`src/rtl/universal_shift_reg_if.sv`:
```
// Bus bundle for universal_shift_reg: control, serial/parallel data in, register state out.
// The master drives the controls; the slave (the shift register) drives the state.
interface universal_shift_reg_if #(
    parameter int WIDTH = 8
);
    localparam int CNT_W = $clog2(WIDTH);

    logic             en;
    logic [1:0]       mode;
    logic             s_in;
    logic             s_in_l;
    logic [WIDTH-1:0] d_in;
    logic             rot;
    logic [WIDTH-1:0] q;
    logic             s_out;
    logic             s_out_l;
    logic [CNT_W-1:0] shift_cnt;
    logic             word_done;

    modport master (
        output en, mode, s_in, s_in_l, d_in, rot,
        input  q, s_out, s_out_l, shift_cnt, word_done
    );

    modport slave (
        input  en, mode, s_in, s_in_l, d_in, rot,
        output q, s_out, s_out_l, shift_cnt, word_done
    );
endinterface

```
`src/rtl/universal_shift_reg.sv`:
```
// Bidirectional shift register with parallel load, hold and a word-boundary counter.
// Optional feature macro: SHIFT_ROTATE_EN (rot=1 recirculates the ejected bit).
module universal_shift_reg #(
    parameter int WIDTH = 8
) (
    input  logic                  clk,
    input  logic                  reset,
    universal_shift_reg_if.slave  bus
);
    localparam int CNT_W = $clog2(WIDTH);

    logic [WIDTH-1:0] r_q;
    logic [CNT_W-1:0] r_cnt;
    logic             r_done;
    logic             w_fill_r;
    logic             w_fill_l;
    logic             w_wrap;

`ifdef SHIFT_ROTATE_EN
    assign w_fill_r = bus.rot ? r_q[0]       : bus.s_in;
    assign w_fill_l = bus.rot ? r_q[WIDTH-1] : bus.s_in_l;
`else
    logic w_unused_rot;
    assign w_unused_rot = bus.rot;
    assign w_fill_r     = bus.s_in;
    assign w_fill_l     = bus.s_in_l;
`endif

    assign w_wrap = (r_cnt == CNT_W'(WIDTH - 1));

    always_ff @(posedge clk or negedge reset) begin
        if (!reset) begin
            r_q    <= '0;
            r_cnt  <= '0;
            r_done <= 1'b0;
        end else begin
            r_done <= 1'b0;
            if (bus.en) begin
                case (bus.mode)
                    2'b01: begin
                        r_q    <= {w_fill_r, r_q[WIDTH-1:1]};
                        r_cnt  <= w_wrap ? '0 : r_cnt + CNT_W'(1);
                        r_done <= w_wrap;
                    end
                    2'b10: begin
                        r_q    <= {r_q[WIDTH-2:0], w_fill_l};
                        r_cnt  <= w_wrap ? '0 : r_cnt + CNT_W'(1);
                        r_done <= w_wrap;
                    end
                    // Load restarts the word, so a wrap on this edge never reports done.
                    2'b11: begin
                        r_q   <= bus.d_in;
                        r_cnt <= '0;
                    end
                    default: ;
                endcase
            end
        end
    end

    assign bus.q         = r_q;
    assign bus.s_out     = r_q[0];
    assign bus.s_out_l   = r_q[WIDTH-1];
    assign bus.shift_cnt = r_cnt;
    assign bus.word_done = r_done;
endmodule

```
`src/flat_wrapper.sv`:
```
// flat-port wrapper written by rule: the top's interface ports become plain ports
module universal_shift_reg_flat 
#(
    parameter int WIDTH = 8
)
  (clk, reset, bus_en, bus_mode, bus_s_in, bus_s_in_l, bus_d_in, bus_rot, bus_q, bus_s_out, bus_s_out_l, bus_shift_cnt, bus_word_done);
  universal_shift_reg_if #(.WIDTH(WIDTH)) bus_i ();
  input  logic clk;
  input  logic reset;
  input wire logic [$bits(bus_i.en)-1:0] bus_en;
  input wire logic [$bits(bus_i.mode)-1:0] bus_mode;
  input wire logic [$bits(bus_i.s_in)-1:0] bus_s_in;
  input wire logic [$bits(bus_i.s_in_l)-1:0] bus_s_in_l;
  input wire logic [$bits(bus_i.d_in)-1:0] bus_d_in;
  input wire logic [$bits(bus_i.rot)-1:0] bus_rot;
  output wire logic [$bits(bus_i.q)-1:0] bus_q;
  output wire logic [$bits(bus_i.s_out)-1:0] bus_s_out;
  output wire logic [$bits(bus_i.s_out_l)-1:0] bus_s_out_l;
  output wire logic [$bits(bus_i.shift_cnt)-1:0] bus_shift_cnt;
  output wire logic [$bits(bus_i.word_done)-1:0] bus_word_done;
  assign bus_i.en = bus_en;
  assign bus_i.mode = bus_mode;
  assign bus_i.s_in = bus_s_in;
  assign bus_i.s_in_l = bus_s_in_l;
  assign bus_i.d_in = bus_d_in;
  assign bus_i.rot = bus_rot;
  assign bus_q = bus_i.q;
  assign bus_s_out = bus_i.s_out;
  assign bus_s_out_l = bus_i.s_out_l;
  assign bus_shift_cnt = bus_i.shift_cnt;
  assign bus_word_done = bus_i.word_done;
  universal_shift_reg #(.WIDTH(WIDTH)) u_core (.clk(clk), .reset(reset), .bus(bus_i));
endmodule
```
`config.mk`:
```
export PLATFORM = asap7
export DESIGN_NAME = universal_shift_reg_flat
export DESIGN_NICKNAME = d
export VERILOG_FILES = /design/src/rtl/universal_shift_reg_if.sv /design/src/rtl/universal_shift_reg.sv /design/src/flat_wrapper.sv
export SDC_FILE = /design/constraint.sdc
export NUM_CORES = 1
export LEC_CHECK = 0
export BUFFER_PORTS_ARGS = -buffer_cell BUFx4_ASAP7_75t_R
export CAP_MARGIN = 30
export CORE_UTILIZATION = 45
export CORNER = TC
export DETAILED_ROUTE_END_ITERATION = 6
export PLACE_DENSITY = 0.73
export SLEW_MARGIN = 0
export SYNTH_ARGS = -nofsm -noshare
export SYNTH_HDL_FRONTEND = slang
export SYNTH_SLANG_ARGS = --single-unit
```
`constraint.sdc`:
```
# times in ps, capacitances in fF
create_clock -name clk -period 380 [get_ports clk]
set_input_delay 76 -clock clk [delete_from_list [all_inputs] [get_ports clk]]
set_output_delay 76 -clock clk [all_outputs]
set_load 2 [all_outputs]
```
`asap7_excerpts/config.mk`:
```
# From asap7/config.mk (excerpt)
# A value set with ?= is a default, which the design's own settings replace.
export DONT_USE_CELLS          = *x1p*_ASAP7* *xp*_ASAP7*
export DONT_USE_CELLS          += SDF* ICG*
export IO_PLACER_H             ?= M4
export IO_PLACER_V             ?= M5
export MIN_ROUTING_LAYER       ?= M2
export MIN_CLK_ROUTING_LAYER   ?= M4
export MAX_ROUTING_LAYER       ?= M7
```
`asap7_excerpts/tech.lef`:
```
# From asap7/lef/asap7_tech_1x_201209.lef (excerpt)
LAYER M2
  TYPE ROUTING ;
  DIRECTION HORIZONTAL ;
  WIDTH 0.018 ;
  PITCH 0.045 0.036 ;
END M2
LAYER M3
  TYPE ROUTING ;
  DIRECTION VERTICAL ;
  PITCH 0.036 ;
  WIDTH 0.018 ;
END M3
LAYER M4
  TYPE ROUTING ;
  DIRECTION HORIZONTAL ;
  PITCH 0.048 ;
  WIDTH 0.024 ;
END M4
LAYER M5
  TYPE ROUTING ;
  DIRECTION VERTICAL ;
  PITCH 0.048 ;
  WIDTH 0.024 ;
END M5
LAYER M6
  TYPE ROUTING ;
  DIRECTION HORIZONTAL ;
  PITCH 0.064 ;
  WIDTH 0.032 ;
END M6
LAYER M7
  TYPE ROUTING ;
  DIRECTION VERTICAL ;
  PITCH 0.064 ;
  WIDTH 0.032 ;
  TYPE ROUTING ;
  DIRECTION VERTICAL ;
END M7
# From asap7/lef/asap7sc7p5t_28_R_1x_220121a.lef (excerpt)
SITE asap7sc7p5t
  CLASS CORE ;
  SIZE 0.054 BY 0.270 ;
END asap7sc7p5t
```
`asap7_excerpts/setRC.tcl`:
```
# From asap7/setRC.tcl (excerpt)
# kohm/um and fF/um, for estimates until the routed wires are extracted.
set_layer_rc -layer M2 -resistance 4.62311E-02 -capacitance 1.84542E-01
set_layer_rc -layer M3 -resistance 3.63251E-02 -capacitance 1.53955E-01
set_layer_rc -layer M4 -resistance 2.03083E-02 -capacitance 1.89434E-01
set_layer_rc -layer M5 -resistance 1.93005E-02 -capacitance 1.71593E-01
set_layer_rc -layer M6 -resistance 1.18619E-02 -capacitance 1.76146E-01
set_layer_rc -layer M7 -resistance 1.25311E-02 -capacitance 1.47030E-01
set_wire_rc -signal -resistance 3.23151E-02 -capacitance 1.73323E-01
set_wire_rc -clock -resistance 5.13971E-02 -capacitance 1.44549E-01
```
`asap7_excerpts/cells.lib`:
```
/* Excerpt of the cell library that the flow read, with its values unchanged. It holds, for a
   selection of cell families, the type with the most instances after synthesis. It also covers part
   of the worst setup path after synthesis. Delay tables are given for some arcs of that path. Of an
   arc's conditions, only those that set its delay on the path are kept. All files have the units
   and conditions of the first. Everything else is left out. */
/* asap7/lib/NLDM/asap7sc7p5t_AO_RVT_TT_nldm_211120.lib.gz */
library (asap7sc7p5t_AO_RVT_TT_nldm_211120) {
  delay_model : table_lookup;
  capacitive_load_unit (1,ff);
  leakage_power_unit : "1pW";
  time_unit : "1ps";
  voltage_unit : "1V";
  nom_temperature : 25;
  nom_voltage : 0.7;
  operating_conditions (PVT_0P7V_25C) {
    process : 1;
    temperature : 25;
    voltage : 0.7;
  }
  cell (AO32x1_ASAP7_75t_R) {
    area : 0.11664;
    leakage_power () {
      value : 118.948;
    }
    pin (Y) {
      direction : output;
      function : "(A1 * A2 * A3) + (B1 * B2)";
      max_capacitance : 46.08;
    }
    pin (A1) {
      direction : input;
      capacitance : 0.502399;
    }
    pin (A2) {
      direction : input;
      capacitance : 0.416872;
    }
    pin (A3) {
      direction : input;
      capacitance : 0.465327;
    }
    pin (B1) {
      direction : input;
      capacitance : 0.443051;
    }
    pin (B2) {
      direction : input;
      capacitance : 0.401133;
    }
  }
}
/* asap7/lib/NLDM/asap7sc7p5t_INVBUF_RVT_TT_nldm_220122.lib.gz */
library (asap7sc7p5t_INVBUF_RVT_TT_nldm_211120) {
  lu_table_template (delay_template_7x7_x1) {
    variable_1 : input_net_transition;
    variable_2 : total_output_net_capacitance;
  }
  cell (BUFx6f_ASAP7_75t_R) {
    area : 0.1458;
    pin (Y) {
      direction : output;
      function : "A";
      max_capacitance : 184.32;
      timing () {
        related_pin : "A";
        timing_sense : positive_unate;
        timing_type : combinational;
        cell_rise (delay_template_7x7_x1) {
          index_1 ("5, 10, 20, 40, 80, 160, 320");
          index_2 ("2.88, 5.76, 11.52, 23.04, 46.08, 92.16, 184.32");
          values ( \
            "14.6889, 17.1104, 21.3629, 29.3102, 44.8283, 75.684, 137.297", \
            "16.4199, 18.8364, 23.095, 31.0416, 46.5694, 77.4367, 139.047", \
            "19.7255, 22.1322, 26.3731, 34.3126, 49.7557, 80.5637, 142.182", \
            "24.7103, 27.1907, 31.4782, 39.4574, 54.9336, 85.8037, 147.427", \
            "31.5073, 34.1041, 38.4662, 46.4557, 61.9693, 92.7839, 154.335", \
            "40.4254, 43.3018, 47.886, 55.9021, 71.342, 102.21, 164.215", \
            "51.7087, 55.0676, 60.1395, 68.4044, 83.7605, 114.497, 176.085" \
          );
        }
      }
    }
    pin (A) {
      direction : input;
      capacitance : 1.20287;
    }
  }
  cell (INVx1_ASAP7_75t_R) {
    area : 0.04374;
    leakage_power () {
      value : 51.1588;
    }
    pin (Y) {
      direction : output;
      function : "!A";
      max_capacitance : 46.08;
    }
    pin (A) {
      direction : input;
      capacitance : 0.619928;
    }
  }
}
/* asap7/lib/NLDM/asap7sc7p5t_OA_RVT_TT_nldm_211120.lib.gz */
library (asap7sc7p5t_OA_RVT_TT_nldm_211120) {
  lu_table_template (delay_template_7x7_x1) {
    variable_1 : input_net_transition;
    variable_2 : total_output_net_capacitance;
  }
  cell (OA21x2_ASAP7_75t_R) {
    area : 0.10206;
    leakage_power () {
      value : 177.822;
    }
    pin (Y) {
      direction : output;
      function : "(A1 * B) + (A2 * B)";
      max_capacitance : 92.16;
      timing () {
        related_pin : "B";
        timing_sense : positive_unate;
        timing_type : combinational;
        when : "(A1 * !A2)";
        cell_fall (delay_template_7x7_x1) {
          index_1 ("5, 10, 20, 40, 80, 160, 320");
          index_2 ("1.44, 2.88, 5.76, 11.52, 23.04, 46.08, 92.16");
          values ( \
            "16.9089, 19.8966, 25.0504, 34.6623, 53.4749, 90.9577, 165.795", \
            "18.7101, 21.695, 26.8477, 36.534, 55.3382, 92.8392, 167.642", \
            "22.3075, 25.2924, 30.4652, 40.0904, 58.9273, 96.4172, 171.268", \
            "28.3945, 31.4929, 36.7573, 46.3906, 65.257, 102.726, 177.593", \
            "36.7889, 40.1235, 45.6043, 55.4034, 74.2957, 111.751, 186.578", \
            "48.1863, 51.918, 57.7729, 67.7989, 86.6876, 124.128, 198.964", \
            "63.6884, 67.9923, 74.4557, 84.8882, 103.901, 141.344, 216.153" \
          );
        }
      }
    }
    pin (A1) {
      direction : input;
      capacitance : 0.554684;
    }
    pin (A2) {
      direction : input;
      capacitance : 0.584891;
    }
    pin (B) {
      direction : input;
      capacitance : 0.572654;
    }
  }
}
/* asap7/lib/NLDM/asap7sc7p5t_SEQ_RVT_TT_nldm_220123.lib */
library (asap7sc7p5t_SEQ_RVT_TT_nldm_220123) {
  cell (DFFASRHQNx1_ASAP7_75t_R) {
    area : 0.37908;
    leakage_power () {
      value : 288.555;
    }
    pin (QN) {
      direction : output;
      function : "IQN";
      max_capacitance : 46.08;
    }
    pin (CLK) {
      direction : input;
      capacitance : 0.462899;
    }
    pin (D) {
      direction : input;
      capacitance : 0.561679;
    }
    pin (RESETN) {
      direction : input;
      capacitance : 0.73979;
    }
    pin (SETN) {
      direction : input;
      capacitance : 1.07945;
    }
    ff (IQN,IQNN) {
      clear : "!SETN";
      clocked_on : "CLK";
      next_state : "!D";
      preset : "!RESETN";
    }
  }
}
/* asap7/lib/NLDM/asap7sc7p5t_SIMPLE_RVT_TT_nldm_211120.lib.gz */
library (asap7sc7p5t_SIMPLE_RVT_TT_nldm_211120) {
  cell (NAND2x1_ASAP7_75t_R) {
    area : 0.08748;
    leakage_power () {
      value : 91.2355;
    }
    pin (Y) {
      direction : output;
      function : "(!A) + (!B)";
      max_capacitance : 46.08;
    }
    pin (A) {
      direction : input;
      capacitance : 0.990183;
    }
    pin (B) {
      direction : input;
      capacitance : 0.990331;
    }
  }
}
```
-- Word-level counts from Yosys, hierarchy flattened
Index checks and enable logic that the tools add are counted.
- flip-flop bits (word level): 12
- bits of input ports: 16
- output and inout port bits: 14
- logic and storage cells: 18
- add/sub/neg operators: 1
- equality and inequality tests: 4
- muxes and demuxes: 5
- reductions and logical operators: 5
- operators by type and width (operator ; count):
    8-bit one-hot mux with 3 select lines ; 1
    3-bit one-hot mux with 2 select lines ; 1
    2-bit == test (second input constant) ; 2
    2-bit AND reduction ; 2
    3-bit by 1-bit adder with 3-bit output (second input constant) ; 1
    3-bit == test (second input constant) ; 1
    3-bit 2-to-1 mux ; 1
    3-bit nonzero test ; 1
    2-bit by 1-bit == test with 1-bit output (second input constant) ; 1
    1-bit 2-to-1 mux ; 2
    2-bit nonzero test ; 1
    2-bit OR reduction ; 1

-- Longest topological paths before layout
- depth in word-level cells: 4
- gate-level depth with buffers: 6

-- Worst setup path after synthesis
Ideal clock, no wire load.
- kind: input-to-reg
- start: input port bus_mode[0]
- end: register u_core.r_q[3], in the netlist u_core.bus.q[3]
- data arrival time: 182.7 ps
- slack: 172.0 ps
- stages: 6
- path through: BUFx6f BUFx12f NAND2x1 OA21x2 AO32x1 AOI21x1
- longest elaborated chain between the ends: 3
- elaborated cells on any way between the ends: 6
- classes of those cells: 3 x eq/ne; 1 x mux; 2 x reduce/logical
- RTL lines (what ; RTL line ; RTL):
    start: declaration ; flat_wrapper.sv:11 ; input wire logic [$bits(bus_i.mode)-1:0] bus_mode;
    2-bit == test / 2-bit by 1-bit == test with 1-bit output (equally long branches) ; universal_shift_reg.sv:39 ; case (bus.mode)
    3-bit nonzero test (no line) ; n/a ;
    2-bit AND reduction (no line) ; n/a ;
    end signal: assignment ; universal_shift_reg.sv:41 ; r_q <= {w_fill_r, r_q[WIDTH-1:1]};
    end signal: assignment ; universal_shift_reg.sv:46 ; r_q <= {r_q[WIDTH-2:0], w_fill_l};
    end signal: assignment ; universal_shift_reg.sv:52 ; r_q <= bus.d_in;
    end: declaration ; universal_shift_reg.sv:12 ; logic [WIDTH-1:0] r_q;
Parallel ways exist; a longest one is shown, timed or not.
A chain may end at the register's enable or synchronous reset.

-- Worst setup path after layout
- start: register u_core.r_cnt[0], in the netlist u_core.bus.shift_cnt[0]
- end: output port bus_shift_cnt[0]
- RTL lines (what ; RTL line ; RTL):
    start: declaration ; universal_shift_reg.sv:13 ; logic [CNT_W-1:0] r_cnt;
    start signal: assignment ; universal_shift_reg.sv:42 ; r_cnt <= w_wrap ? '0 : r_cnt + CNT_W'(1);
    start signal: assignment ; universal_shift_reg.sv:47 ; r_cnt <= w_wrap ? '0 : r_cnt + CNT_W'(1);
    end: declaration ; flat_wrapper.sv:19 ; output wire logic [$bits(bus_i.shift_cnt)-1:0] bus_shift_cnt;
No word-level cell between the ends.

-- Cells and area after synthesis, for the excerpt's cell types
- cells by type (cell ; count ; area of all instances (sq um)):
    INVx1 ; 14 ; 0.612
    DFFASRHQNx1 ; 12 ; 4.549
    NAND2x1 ; 8 ; 0.700
    OA21x2 ; 7 ; 0.714
    AO32x1 ; 6 ; 0.700
    BUFx6f ; 1 ; 0.146
    types not in the excerpt (20) ; 36 ; 3.864
    total ; 84 ; 11.285

-- Slew, load and delay along the worst setup path after synthesis
Ideal clock, no wire load.
- kind: input-to-reg
- arrival at the input port: 76.0 ps
- arc by arc (cell ; timing arc ; transitions ; slew at the input (ps) ; load capacitance (fF) ; cell delay (ps) ; output arrival (ps)):
    BUFx6f ; A -> Y ; rise -> rise ; 0.0 ; 8.69 ; 17.5 ; 93.5
    BUFx12f ; A -> Y ; rise -> rise ; 17.0 ; 9.07 ; 20.7 ; 114.2
    NAND2x1 ; A -> Y ; rise -> fall ; 12.1 ; 0.57 ; 8.7 ; 123.0
    OA21x2 ; B -> Y ; fall -> fall ; 7.6 ; 0.40 ; 15.7 ; 138.7
    AO32x1 ; B2 -> Y ; fall -> fall ; 8.3 ; 1.13 ; 31.6 ; 170.2
    AOI21x1 ; B -> Y ; fall -> rise ; 14.6 ; 0.56 ; 12.5 ; 182.7
- data arrival time: 182.7 ps
- required time: 354.7 ps
- slack: 172.0 ps

==> run summary <==
DETAILED ROUTING
--------------------------------------------------------------------------------
DRC violations left ...............................................            0
Detailed-route wire length per cell ...............................      1.35 µm
Via density .......................................................         5.59
Initial DRT Pass Iterations .......................................            2
Initial DRC Count .................................................           31
Vias after detailed routing .......................................          872
Routed Antenna Nets ...............................................            0
Final routed wirelength across all metal layers ...................       210 µm

STA
--------------------------------------------------------------------------------
Final critical-path share of the clock period .....................        65.2%
Fin. max-slew vios ................................................            0
Final hold violations .............................................            0
Unrepaired setup endpoints after global routing ...................        false
Min setup slack post-route ........................................       132 ps
Final Setup Violations ............................................            0
Period minus WS final .............................................       248 ps
Transition time at the pin with the least slew margin .............      95.7 ps
WHS ...............................................................      32.7 ps
Max-slew headroom at the worst pin ................................        70.1%
Setup Total Neg Slack .............................................         0 ps
Highest achievable clock rate .....................................     4040 MHz
Maximum clock skew at final layout ................................      2.53 ps

WORST SETUP PATH
--------------------------------------------------------------------------------
Highest net fanout along the worst path ...........................            6
Kind of end point of the critical path ............................   output pin
Data required time at the worst endpoint ..........................       304 ps
Total buffers and inverters traversed by the critical path ........            2
Slowest cell delay on critical path ...............................        80 ps
List of cells traversed by the critical path ...................... INVx1, BUFx4
Critical-path cell with the highest stage delay ...................  DFFASRHQNx1
Critical path class ............................................... flip-flop to output pin
Startpoint kind of the worst setup timing path ....................    flip-flop
Dominant delay contributor by cell family on the critical path ....   flip-flops
Crit path DAT .....................................................       172 ps

CLOCK NETWORK
--------------------------------------------------------------------------------
Number of buffers on the longest clock path .......................            2
H-tree depth ......................................................            1
CTS hold repair buffers ...........................................            0
Cell chosen for the clock root ....................................        BUFx2
Sinks on the clock net ............................................           12
Total CTS buffers .................................................            3
CTS tree ..........................................................         done
Clk pin slew, worst setup/hold paths ..............................        23 ps
Post-cts resize count .............................................            0
Clock latency on the worst-skew pair ..............................        41 ps
Number of buffers inserted by post-CTS setup repair ...............            0

POWER AND IR DROP
--------------------------------------------------------------------------------
Areal power density over the cells ................................  8580 nW/µm²
LEAKAGE ...........................................................      10.5 nW
Worst IR Drop VDD .................................................      4.41 mV

PLACEMENT
--------------------------------------------------------------------------------
Placed wire-length estimate .......................................       168 µm
Minimum setup slack after placement ...............................       136 ps
Global placement routability congestion ...........................        0.474
Placed Instance Area ..............................................     15.0 µm²
Number of buffers added on ports ..................................           28

HOLD PATH
--------------------------------------------------------------------------------
Min-delay worst type .............................................. primary input to async pin

FLOORPLAN
--------------------------------------------------------------------------------
Initial Utilization ...............................................        46.7%
Row count .........................................................           18
Total die area ....................................................     49.1 µm²
Die Y-Extent ......................................................      7.01 µm
Standard cell core area ...........................................     24.1 µm²
Io pins ...........................................................           30
Die Wd ............................................................      7.01 µm

YOSYS
--------------------------------------------------------------------------------
Mapped Avg Cell Area ..............................................    0.134 µm²
Fraction of registers with async set or reset after synthesis .....         100%
Ys flop type ......................................................  DFFASRHQNx1
Largest cells by area after synthesis ............................. DFFASRHQNx1 40%, OA21x2 6.3%, AO32x1 6.2%
Unique masters post-synth .........................................           26
Part of the Yosys area used for sequential elements ...............        40.3%
Leading cell type by number of instances after synthesis ..........        INVx1
Commonest cells in the synthesized netlist ........................ 14 x INVx1, 12 x DFFASRHQNx1, 8 x NAND2x1
Area fraction of the dominant cell type after synthesis ...........        40.3%
Cells after Synth .................................................           84
Cell taking the most area after synthesis .........................  DFFASRHQNx1
Synthesized flop and latch total ..................................           12
Post-Synthesis Cell Area ..........................................     11.3 µm²
YS warnings .......................................................            1

FINISH
--------------------------------------------------------------------------------
Post-layout util ..................................................        62.9%
Number of nets at the end of the flow .............................          138
Area added between synthesis and finish ...........................        34.5%
Sequential standard cell area .....................................     4.55 µm²
Area of combinational cells with multiple inputs ..................     5.21 µm²
Fraction of final layout cells with drive strength greater than 1 .        43.3%
Number of filler instances in the final layout ....................          149
Number of antenna cells inserted ..................................            0
Final non-filler cell area ........................................     15.2 µm²

GLOBAL ROUTE
--------------------------------------------------------------------------------
Number of global-route vias before repair .........................          888
Global-route wire length before repair ............................       367 µm
GRT Residual Overflow .............................................            0
Maximum number of pins on one net before global-route repair ......           17
Overall track demand over capacity in global routing ..............        5.84%

FLOW RUN
--------------------------------------------------------------------------------
Total of max-cap violations .......................................            0

STATUS
--------------------------------------------------------------------------------
Result of the run .................................................    completed

final timing paths:
| path | start | slack, ps | cells past startpoint | to |
|---|---|---|---|---|
| min reg2reg | u_core.bus.q[5] | 61 | 1 | u_core.bus.q[5] |
| max | u_core.bus.shift_cnt[0] | 132 | 2 | bus_shift_cnt[0] |
| max reg2reg | u_core.bus.shift_cnt[0] | 205 | 4 | u_core.bus.shift_cnt[2] |
| min in group clk | bus_en | 61 | 2 | u_core.bus.shift_cnt[2] |
| min | reset | 33 | 1 | u_core.bus.q[7] |
| max in group asynchronous | reset | 333 | 1 | u_core.bus.shift_cnt[0] |
logic make-up after synthesis:
family	count (synthesis)	synth area share, %
buf+inv	22	13.2
xor+xnor	1	1.55
other cells	1	0.388
compound gates	29	28.4
fa+ha+maj	2	2.33
flops	12	40.3
simple gates	17	13.8
routing by layer:
metal	global-route usage (%)	wire length, µm	up-vias
M7	0	0	-
M6	0	0	0
M5	4.22	21	0
M4	1.94	16	25
M3	11.3	99	71
M2	11.4	72	437
M1	-	-	339
metrics by stage:
stage	std cells	power [W]
after floorplan	95	0.0000899
after detailed placement	153	0.000112
final	156	0.000130
after global routing	156	0.000135
after CTS	156	0.000132
after global placement	153	0.000111
worst reg2reg max path: stages (launching register included):
cell and delay, ps:
DFFASRHQNx1 80, OR3x1 37, INVx1 16, MAJx2 28, AOI22x1 10
placed cells by master (no fill, tap or decap), drive strengths merged:
cell       synthesis  final
MAJ                2      2
NAND3              1      1
OR3                2      2
DFFASRHQN         12     12
AO21               6      6
OA211              1      1
AOI22              1      1
OA21               7      7
BUF                6     31
OR2                1      1
OAI21              2      2
INV               16     16
AND2               4      4
AO32               6      6
TIEHI              1     12
AO33               1      1
NAND2              8      8
XOR2               1      1
NOR2               1      1
AOI21              5      5
power by group:
group	total [W]	internal, W	switching (W)
Clock	0.0000202	0.00000817	0.0000120
Sequential	0.0000527	0.0000434	0.00000931
Combinational	0.0000574	0.0000324	0.0000249
flip-flops by register name, summed over array words and instances (netlist names):
name and count:
u_core.bus.q 8, u_core.bus.shift_cnt 3, u_core.bus.word_done 1
final cells by class:
| cell class | count | area share (%) |
|---|---|---|
| Timing Repair Buffer | 28 | 18.8 |
| Multi-Input combinational cell | 49 | 34.3 |
| Tap cell | 36 | 6.92 |
| Tie cell | 12 | 3.46 |
| Sequential cell | 12 | 30.0 |
| Inverter | 16 | 5.09 |
| Clock buffer | 3 | 1.44 |
Power figures use the tool's default switching activity.
